$ cat config.mk
export PLATFORM = asap7
export DESIGN_NAME = mmio_bus_arbiter
export DESIGN_NICKNAME = d
export VERILOG_FILES = /design/src/rtl/mmio_bus_arbiter_pkg.sv /design/src/rtl/mmio_arb_prio.sv /design/src/rtl/mmio_bus_arbiter.sv
export SDC_FILE = /design/constraint.sdc
export NUM_CORES = 1
export LEC_CHECK = 0
export ABC_CLOCK_PERIOD_IN_PS = 390
export BUFFER_PORTS_ARGS = -buffer_cell BUFx3_ASAP7_75t_R
export CELL_PAD_IN_SITES_DETAIL_PLACEMENT = 1
export CELL_PAD_IN_SITES_GLOBAL_PLACEMENT = 2
export CORE_MARGIN = 1.5
export CORE_UTILIZATION = 29
export CORNER = WC
export CTS_CLUSTER_SIZE = 16
export DETAILED_ROUTE_END_ITERATION = 8
export GPL_TIMING_DRIVEN = 0
export PLACE_DENSITY = 0.77
export SLEW_MARGIN = 20
export SYNTH_ARGS = -nofsm -noshare
export SYNTH_HDL_FRONTEND = slang
export SYNTH_HIERARCHICAL = 1
export SYNTH_MINIMUM_KEEP_SIZE = 0
export SYNTH_SLANG_ARGS = --single-unit
$ cat constraint.sdc
# times in ps, capacitances in fF
create_clock -name i_clk -period 390 [get_ports i_clk]
set_input_delay 39 -clock i_clk [delete_from_list [all_inputs] [get_ports i_clk]]
set_output_delay 39 -clock i_clk [all_outputs]
set_load 1 [all_outputs]
$ cat src/rtl/mmio_bus_arbiter_pkg.sv
// Shared types and widths for the MMIO bus arbiter: FSM states, bus owner codes
// and the latched bus payload.
package mmio_bus_arbiter_pkg;

    localparam int unsigned ADDR_W = 14;
    localparam int unsigned DATA_W = 16;

    typedef enum logic [1:0] {
        IDLE   = 2'b00,
        ACCESS = 2'b01,
        DONE   = 2'b10
    } arbStateT;

    typedef enum logic [1:0] {
        OWNER_NONE = 2'b00,
        OWNER_CORE = 2'b01,
        OWNER_DBG  = 2'b10
    } busOwnerT;

    typedef struct packed {
        logic [ADDR_W-1:0] addr;
        logic [DATA_W-1:0] data;
        logic              wrEn;
    } memBusT;

endpackage

$ cat src/rtl/mmio_arb_prio.sv
// Winner select between core and debug requesters. With MMIO_ARB_FAIR_EN defined
// a starvation counter forces a debug grant after STARVE_LIMIT core wins.
module mmio_arb_prio
    import mmio_bus_arbiter_pkg::*;
#(
    parameter int unsigned STARVE_LIMIT = 4
) (
    input  logic clk,
    input  logic rst,
    input  logic arbEn,
    input  logic cReq,
    input  logic dReq,
    output logic grantCore_c,
    output logic grantDbg_c
);

`ifdef MMIO_ARB_FAIR_EN
    logic [3:0] starveCnt;
    logic       forceDbg;

    assign forceDbg    = (starveCnt == 4'(STARVE_LIMIT));
    assign grantCore_c = arbEn && cReq && !(dReq && forceDbg);
    assign grantDbg_c  = arbEn && dReq && (!cReq || forceDbg);

    // Counts core wins taken while debug waits; any debug win clears it.
    always_ff @(posedge clk) begin
        if (rst) begin
            starveCnt <= '0;
        end else if (grantDbg_c) begin
            starveCnt <= '0;
        end else if (grantCore_c && dReq) begin
            starveCnt <= starveCnt + 4'd1;
        end
    end
`else
    logic unusedFair;

    assign unusedFair  = ^{clk, rst, 4'(STARVE_LIMIT)};
    assign grantCore_c = arbEn && cReq;
    assign grantDbg_c  = arbEn && dReq && !cReq;
`endif

endmodule

$ cat src/rtl/mmio_bus_arbiter.sv
// Two-port MMIO bus arbiter/sequencer: IDLE -> ACCESS -> DONE per transaction.
// Optional debug-port fairness is compiled in with MMIO_ARB_FAIR_EN.
module mmio_bus_arbiter
    import mmio_bus_arbiter_pkg::*;
#(
    parameter int unsigned STARVE_LIMIT = 4
) (
    input  logic              i_clk,
    input  logic              i_rst,
    input  logic              i_cReq,
    input  logic [ADDR_W-1:0] i_cAddr,
    input  logic [DATA_W-1:0] i_cData,
    input  logic              i_cWrEn,
    output logic              o_cAck,
    output logic [DATA_W-1:0] o_cData,
    input  logic              i_dReq,
    input  logic [ADDR_W-1:0] i_dAddr,
    input  logic [DATA_W-1:0] i_dData,
    input  logic              i_dWrEn,
    output logic              o_dAck,
    output logic [DATA_W-1:0] o_dData,
    output logic [ADDR_W-1:0] o_memAddr,
    output logic [DATA_W-1:0] o_memDataIn,
    output logic              o_memWrEn,
    input  logic [DATA_W-1:0] i_memDataOut,
    output logic [1:0]        o_busOwner
);

    arbStateT          state, stateNext;
    busOwnerT          owner, ownerNext;
    memBusT            bus, busNext;
    logic              cAck, cAckNext;
    logic              dAck, dAckNext;
    logic [DATA_W-1:0] cData, cDataNext;
    logic [DATA_W-1:0] dData, dDataNext;
    logic              grantCore_c;
    logic              grantDbg_c;

    mmio_arb_prio #(
        .STARVE_LIMIT(STARVE_LIMIT)
    ) uPrio (
        .clk        (i_clk),
        .rst        (i_rst),
        .arbEn      (state == IDLE),
        .cReq       (i_cReq),
        .dReq       (i_dReq),
        .grantCore_c(grantCore_c),
        .grantDbg_c (grantDbg_c)
    );

    // The bus register doubles as the request latch: loaded on grant, zero otherwise.
    always_comb begin
        stateNext = state;
        ownerNext = owner;
        busNext   = '0;
        cAckNext  = 1'b0;
        dAckNext  = 1'b0;
        cDataNext = cData;
        dDataNext = dData;
        case (state)
            IDLE: begin
                if (grantCore_c) begin
                    stateNext = ACCESS;
                    ownerNext = OWNER_CORE;
                    busNext   = '{addr: i_cAddr, data: i_cData, wrEn: i_cWrEn};
                end else if (grantDbg_c) begin
                    stateNext = ACCESS;
                    ownerNext = OWNER_DBG;
                    busNext   = '{addr: i_dAddr, data: i_dData, wrEn: i_dWrEn};
                end
            end
            ACCESS: begin
                stateNext = DONE;
                if (owner == OWNER_DBG) begin
                    dDataNext = i_memDataOut;
                    dAckNext  = 1'b1;
                end else begin
                    cDataNext = i_memDataOut;
                    cAckNext  = 1'b1;
                end
            end
            DONE: begin
                stateNext = IDLE;
                ownerNext = OWNER_NONE;
            end
            default: begin
                stateNext = IDLE;
                ownerNext = OWNER_NONE;
            end
        endcase
    end

    always_ff @(posedge i_clk) begin
        if (i_rst) begin
            state <= IDLE;
            owner <= OWNER_NONE;
            bus   <= '0;
            cAck  <= 1'b0;
            dAck  <= 1'b0;
            cData <= '0;
            dData <= '0;
        end else begin
            state <= stateNext;
            owner <= ownerNext;
            bus   <= busNext;
            cAck  <= cAckNext;
            dAck  <= dAckNext;
            cData <= cDataNext;
            dData <= dDataNext;
        end
    end

    assign o_memAddr   = bus.addr;
    assign o_memDataIn = bus.data;
    assign o_memWrEn   = bus.wrEn;
    assign o_busOwner  = owner;
    assign o_cAck      = cAck;
    assign o_dAck      = dAck;
    assign o_cData     = cData;
    assign o_dData     = dData;

endmodule
Word level (Yosys, flattened, before mapping) --
Cells that the tools add are included.
Storage, ports and cells: flip-flop bits (word level) 69, input bits 82, output and inout port bits 67, word-level logic and storage cells 35
Operators by class: equality and inequality tests 3, mux-type cells 10, bitwise operators 3, reduce and logical (&&, ||, !) cells 10
Operators by type and width (number):
- two-way mux 31 bit | 2
- two-way mux 2 bit | 4
- one-hot mux 2 bit (2 select lines) | 2
- AND reduction 2 bit | 3
- OR reduction 2 bit | 2
- logical AND 1 bit | 3
- inequality test 3 bit, second input constant | 1
- NOT 1 bit | 3
- equality test 2 x 1 -> 1 bit, second input constant | 1
- equality test 2 bit, second input constant | 1
- zero test 2 bit | 1
- two-way mux 1 bit | 2
- zero test 1 bit | 1

Depth between registers and ports, before layout --
Gate-level depths: netlist of the first run.
depth after elaboration 6, mapped depth 8, depth with buffers taken out 5

By module --
Netlist of the first run, hierarchy kept.
Modules (own cells, without submodules):
- mmio_bus_arbiter | times used 1, cells an instance 332, area each 42.763 µm², sequential area each 20.120 µm²
- mmio_arb_prio | times used 1, cells an instance 3, area each 0.248 µm², sequential area each 0.000 µm²

Worst setup path after synthesis of the first run --
OpenSTA, ideal clock, no wires.
path kind register to register, start point register state[0], end point register bus, in the netlist o_memAddr[0], arrival 328.8 ps, setup slack 33.9 ps, cell stages (with the launch flop) 9, path buffers 3, clock period less this slack 356.1 ps, cells stage by stage DFFHQNx1 BUFx6f AND2x4 AND2x2 INVx1 AND3x4 BUFx6f AO32x1 BUFx3
RTL lines:
- start: declaration | RTL line mmio_bus_arbiter.sv:29 | arbStateT state, stateNext;
- start signal: assignment | RTL line mmio_bus_arbiter.sv:103 | state <= stateNext;
- zero test 2 bit | RTL line mmio_bus_arbiter.sv:44 | .arbEn (state == IDLE),
- logical AND 1 bit | RTL line mmio_arb_prio.sv:39 | assign grantCore_c = arbEn && cReq;
- named net grantCore_c | RTL line mmio_bus_arbiter.sv:36 | logic grantCore_c;
- two-way mux 31 bit | RTL line mmio_bus_arbiter.sv:62 | if (grantCore_c) begin
- end signal: assignment | RTL line mmio_bus_arbiter.sv:105 | bus <= busNext;
- end: declaration | RTL line mmio_bus_arbiter.sv:31 | memBusT bus, busNext;
The timed path passes the listed nets, and every way through them passes these cells. A chain may end at the register's enable or synchronous reset.

Worst setup path in the final report of the first run --
start point register state[0], end point register bus, in the netlist o_memDataIn[15]
Same word-level chain as after synthesis.

==> results of run 1 <==
## cell families (layout without fill, tap and decap cells)
family	after synthesis	after routing	share of synthesized area, %
and+or+nand+nor	44	44	9.56
AOI/OAI and AO/OA	67	67	18.5
DFF	69	69	46.8
buffers and inverters	155	381	25.1
## final timing paths
path	startpoint	to	slack (ps)	cells past startpoint
setup / recovery	state[0]	o_memDataIn[15]	22	8
hold / removal	i_cAddr[5]	o_memAddr[5]	6	3
setup reg to reg	state[0]	o_memDataIn[15]	22	8
hold reg to reg	state[0]	state[1]	97	2
## metal layers
layer | wire length (µm) | share of wire, % | vias up | global-route usage (%)
M4 | 203 | 16 | 78 | 5.86
M7 | 0 | 0 | - | 0
M3 | 526 | 42 | 259 | 11.5
M2 | 445 | 35 | 1809 | 12.2
M6 | 0 | 0 | 0 | 0
M1 | - | - | 1465 | -
M5 | 80 | 6.4 | 0 | 3.51
## registers in the layout (all words and copies together) (netlist names)
register	count
o_cAck	1
o_cData	16
o_memWrEn	1
o_memDataIn	16
o_memAddr	14
o_busOwner	2
o_dAck	1
o_dData	16
state	2
## area by class of cell
type,count,share of cell area [%]
Sequential cell,69,31.0
Clock buffer,14,2.45
Clock inverter,2,0.225
Tap cell,88,3.96
Timing Repair Buffer,210,26.9
Multi-Input combinational cell,111,18.7
Buffer,83,11.7
Inverter,72,4.99
## through the flow
stage                     util (%)  setup WS, ps
after floorplan                  -          33.9
after global placement        40.5          13.4
after detailed placement      40.5          11.8
after CTS                     44.0          8.27
after global routing          44.9          9.47
final                         44.9          21.6
## layout by cell type, fill, tap and decap left out, drive strengths merged
cell,n
AO221,1
OA211,32
BUF,307
AND3,3
NAND2,34
AO22,1
NOR2,3
DFFHQN,69
OA21,1
INV,74
AND2,3
AO32,31
OR4,1
AO211,1
## timing repair
item	in CTS	in global routing
resized for setup	0	1
setup endpoints to repair	0	15
hold buffers	45	16
hold endpoints to repair	34	16
setup buffers	0	1
## critical path: cells and delay by family, from the launching register on
family / cells / cell delay (ps)
compound gates: 1 / 39
flops: 1 / 84
buf+inv: 4 / 113
simple gates: 3 / 111
## where the power goes
group          switching (mW)  internal (mW)  total (mW)
combinational          0.0353         0.0604      0.0966
clock                  0.0580         0.0569       0.115
sequential            0.00553          0.182       0.188
total                  0.0988          0.300       0.400
==> flow_metrics.env, run 1 <==
export IMPL_tightest_slew_ps=65.1
export IMPL_synth_seq_area_share_pct=46.8
export IMPL_drc=0
export IMPL_nets=638
export IMPL_coreArea_um2=144
export IMPL_crit_path_max_incr_delay_ps=84
export IMPL_netlist_area_leader_share_pct=46.8
export IMPL_hold_violations=0
export IMPL_syn_area_per_cell_um2=0.128
export IMPL_hpwlAfterDp_um=908
export IMPL_async_reset_ff_share_pct=0
export IMPL_drtIter0Drc=97
export IMPL_synth_top_cells_by_count="DFFHQNx1, INVx1, BUFx3, NAND2x1, OA211x2"
export IMPL_fin_area_um2=64.8
export IMPL_ff_latch_area_um2=20.1
export IMPL_ys_flop_type="DFFHQNx1"
export IMPL_root_buffer="BUFx4"
export IMPL_fillers=968
export IMPL_wl_per_cell_um=1.93
export IMPL_fin_tns_setup_ps=0
export IMPL_gp_congestion=0.538
export IMPL_die_height_um=15.2
export IMPL_cts_num_sinks=69
export IMPL_fmax_ghz=2.71
export IMPL_crit_chain="BUFx6f > AND2x4 > AND2x4 > INVx1 > AND3x4 > BUFx6f > AO32x1 > BUFx3"
export IMPL_fin_crit_ps=368
export IMPL_syn_area_um2=43.0
export IMPL_vias=3611
export IMPL_finClkSkew_ps=5.89
export IMPL_drt_wl_total_um=1260
export IMPL_dp_cells=571
export IMPL_yosys_top_cells_area="DFFHQNx1, BUFx3, OA211x2"
export IMPL_cts_tree="done"
export IMPL_clk_latency_ps=91
export IMPL_drv_cap=0
export IMPL_slew_viol_final=0
export IMPL_placed_area_um2=58.5
export IMPL_netlist_cell_type_count=23
export IMPL_syn_to_final_growth_pct=50.7
export IMPL_total_power_uw=400
export IMPL_overflow=0
export IMPL_antenna_cells=0
export IMPL_critPathKind="reg -> reg"
export IMPL_grt_max_degree=12
export IMPL_synth_cells=335
export IMPL_setup_viol=0
export IMPL_hold_class="in -> reg"
export IMPL_p_leak_nw=1040
export IMPL_synth_seq_cells=69
export IMPL_grtUsageTotal_pct=6.66
export IMPL_critPathCaptureType="flip-flop"
export IMPL_io_pins=149
export IMPL_htreeDepth=3
export IMPL_status="completed"
export IMPL_arrival_ps=441
export IMPL_dr_pass1_iters=4
export IMPL_period_share_pct=94.5
export IMPL_cts_clk_slew_worst_paths_ps=32
export IMPL_synth_fp_nets=417
export IMPL_clockBufferDepth=2
export IMPL_cp_max_fo=10
export IMPL_crit_slowest_cell="DFFHQNx1"
export IMPL_grt_pass1_vias=3676
export IMPL_drive_gt1_share_pct=62.9
export IMPL_ys_warnings_count=33
export IMPL_synth_area_leader_cell="DFFHQNx1"
export IMPL_layoutNonFillerInstCount=649
export IMPL_hold_slack_ps=6.02
export IMPL_slew_headroom_pct=79.7
export IMPL_die_width_um=15.2
export IMPL_placementRows=44
export IMPL_cp_data_required_time_ps=463
export IMPL_die_area_um2=230
export IMPL_drtAntennaViolNets=0
export IMPL_powerDensity_nw_per_um2=6160
export IMPL_yosysMostFrequentCell="DFFHQNx1"
export IMPL_grt_pass1_wl_um=1900
export IMPL_cts_buffers=9
export IMPL_place_port_buffers=148
export IMPL_rsz0062_at_grt="false"
export IMPL_initial_utilization_pct=29.8
export IMPL_viasPerCell=5.56
export IMPL_ir_drop_uv=1740
export IMPL_start_kind="flip-flop"
export IMPL_multi_input_area_um2=12.1
Note: power is estimated with default switching activity, not from simulation.
==> run 2, diff against run 1 <==
- ABC_AREA: default -> 1
- CORE_UTILIZATION: 29 -> 31
- PLACE_DENSITY: 0.77 -> 0.78
==> flow_metrics.env, run 2 <==
export IMPL_status="completed"
export IMPL_gp_congestion=0.528
export IMPL_powerDensity_nw_per_um2=5530
export IMPL_rsz0062_at_grt="true"
export IMPL_dr_pass1_iters=3
export IMPL_placed_area_um2=64.6
export IMPL_ys_warnings_count=33
export IMPL_crit_chain="AND2x4 > AND2x2 > BUFx3 > NOR2x2 > BUFx3 > INVx1 > OAI22x1"
export IMPL_root_buffer="BUFx4"
export IMPL_synth_cells=364
export IMPL_synth_seq_area_share_pct=41.0
export IMPL_netlist_area_leader_share_pct=41.0
export IMPL_coreArea_um2=156
export IMPL_crit_slowest_cell="DFFHQNx1"
export IMPL_grt_max_degree=11
export IMPL_yosysMostFrequentCell="DFFHQNx1"
export IMPL_die_area_um2=243
export IMPL_start_kind="flip-flop"
export IMPL_critPathKind="reg -> reg"
export IMPL_synth_area_leader_cell="DFFHQNx1"
export IMPL_grt_pass1_vias=4371
export IMPL_cts_clk_slew_worst_paths_ps=33
export IMPL_layout_common_cells="BUFx3, BUFx2, DFFHQNx1"
export IMPL_syn_to_final_growth_pct=50.3
export IMPL_vias=4087
export IMPL_synth_top_cells_by_count="DFFHQNx1, INVx1, OAI21x1, AOI21x1, NAND3x1"
export IMPL_fin_area_um2=73.8
export IMPL_period_share_pct=96.3
export IMPL_cts_num_sinks=69
export IMPL_viasPerCell=5.67
export IMPL_drv_cap=0
export IMPL_fin_tns_setup_ps=0
export IMPL_nets=707
export IMPL_p_leak_nw=1010
export IMPL_clockBufferDepth=2
export IMPL_m2_length_um=496
export IMPL_m3_wirelength_um=641
export IMPL_fin_ws_ps=14.5
export IMPL_cp_data_required_time_ps=457
export IMPL_cts_tree="done"
export IMPL_critPathCaptureType="flip-flop"
export IMPL_wl_m4_um=160
export IMPL_antenna_cells=0
export IMPL_placementRows=46
export IMPL_synth_fp_nets=446
export IMPL_io_pins=149
export IMPL_yosys_top_cells_area="DFFHQNx1, NAND3x1, OAI21x1"
export IMPL_drtIter0Drc=53
export IMPL_tightest_slew_ps=106
export IMPL_timing_critical_path_mode_cell="BUFx3"
export IMPL_hold_class="in -> reg"
export IMPL_wl_per_cell_um=1.97
export IMPL_hold_violations=0
export IMPL_drc=0
export IMPL_grt_pass1_wl_um=2210
export IMPL_fin_crit_ps=376
export IMPL_synth_seq_cells=69
export IMPL_final_core_util_pct=47.4
export IMPL_place_port_buffers=147
export IMPL_reg2reg_slack_ps=14
export IMPL_drt_wl_total_um=1420
export IMPL_fmax_ghz=2.66
export IMPL_setup_viol=0
export IMPL_slew_headroom_pct=67.0
export IMPL_syn_area_per_cell_um2=0.135
export IMPL_clk_latency_ps=91
export IMPL_final_common_cell="BUFx3"
export IMPL_slew_viol_final=0
export IMPL_initial_utilization_pct=31.5
export IMPL_overflow=0
export IMPL_crit_path_max_incr_delay_ps=90
export IMPL_finClkSkew_ps=5.39
export IMPL_syn_area_um2=49.1
export IMPL_ir_drop_uv=1450
export IMPL_cp_max_fo=10
export IMPL_dp_slack_ps=-19.0
export IMPL_cts_buffers=9
export IMPL_async_reset_ff_share_pct=0
export IMPL_ys_flop_type="DFFHQNx1"
export IMPL_netlist_cell_type_count=24
export IMPL_drtAntennaViolNets=0
export IMPL_drive_gt1_share_pct=54.4
export IMPL_arrival_ps=443
export IMPL_grtUsageTotal_pct=7.28
export IMPL_hpwlAfterDp_um=1040
export IMPL_die_height_um=15.6
export IMPL_die_width_um=15.6
export IMPL_htreeDepth=3
==> run 2: cell types whose count changed after synthesis, moves of 17 or more <==
cell	change
AND2x2	+17
AND3x1	+18
AO32x1	-31
AOI21x1	+32
BUFx3	-48
NAND2x1	-32
NAND3x1	+32
OA211x2	-32
OA21x2	+17
OAI21x1	+33
==> run 2: worst paths after layout <==
kind / depth (start not counted) / start / endpoint
setup / recovery: 7 / state[1] / o_busOwner[1]
hold / removal: 3 / i_cAddr[3] / o_memAddr[3]
setup reg to reg: 7 / state[1] / o_busOwner[1]
hold reg to reg: 3 / o_dData[10] / o_dData[10]
==> run 2: metal layers <==
metal | up-vias | part of all wire (%) | global-route usage, %
M7 | - | 0 | 0
M6 | 0 | 0 | 0
M5 | 2 | 8.7 | 4.57
M4 | 111 | 11 | 4.36
M3 | 197 | 45 | 13.9
M2 | 2095 | 35 | 13.2
M1 | 1682 | - | -
==> run 2: final cells by class <==
| type | instances | area (µm²) |
|---|---|---|
| Clock buffer | 15 | 1.62 |
| Timing Repair Buffer | 251 | 20.4 |
| Tap cell | 92 | 2.68 |
| Sequential cell | 69 | 20.1 |
| Multi-Input combinational cell | 195 | 23.0 |
| Fill cell | 1084 | 81.8 |
| Inverter | 74 | 3.44 |
| Buffer | 25 | 2.49 |
==> run 2: cells by family (layout without fill, tap and decap cells) <==
family | Yosys count | after routing | share of synthesized area (%)
buf+inv | 100 | 365 | 12.1
compound gates | 99 | 99 | 23.9
simple gates | 96 | 96 | 22.9
flops | 69 | 69 | 41.0
==> run 2: per-stage QoR <==
step                      hold slack [ps]  cells  power [mW]
final                                5.00    721       0.408
after CTS                           0.176    713       0.410
after global placement               66.1    603       0.289
after global routing                0.158    721       0.423
after floorplan                      46.1    364       0.251
after detailed placement             66.7    603       0.290
==> run 2: repair_timing <==
action | CTS | global route
hold buffers | 93 | 9
resized for setup | 0 | 2
setup buffers | 2 | 0
endpoints found under the setup margin | 21 | 11
hold endpoints to repair | 65 | 9
==> run 2: where the power goes <==
group	switching, mW	internal [mW]	leakage [nW]
clock	0.0550	0.0555	26.6
combinational	0.0578	0.0570	801
sequential	0.00303	0.179	180
==> run 2: critical path, delay by kind of cell (launching register included) <==
kind | cells | cell delay [ps]
flops | 1 | 90
compound gates | 1 | 21
buf+inv | 3 | 124
simple gates | 3 | 114
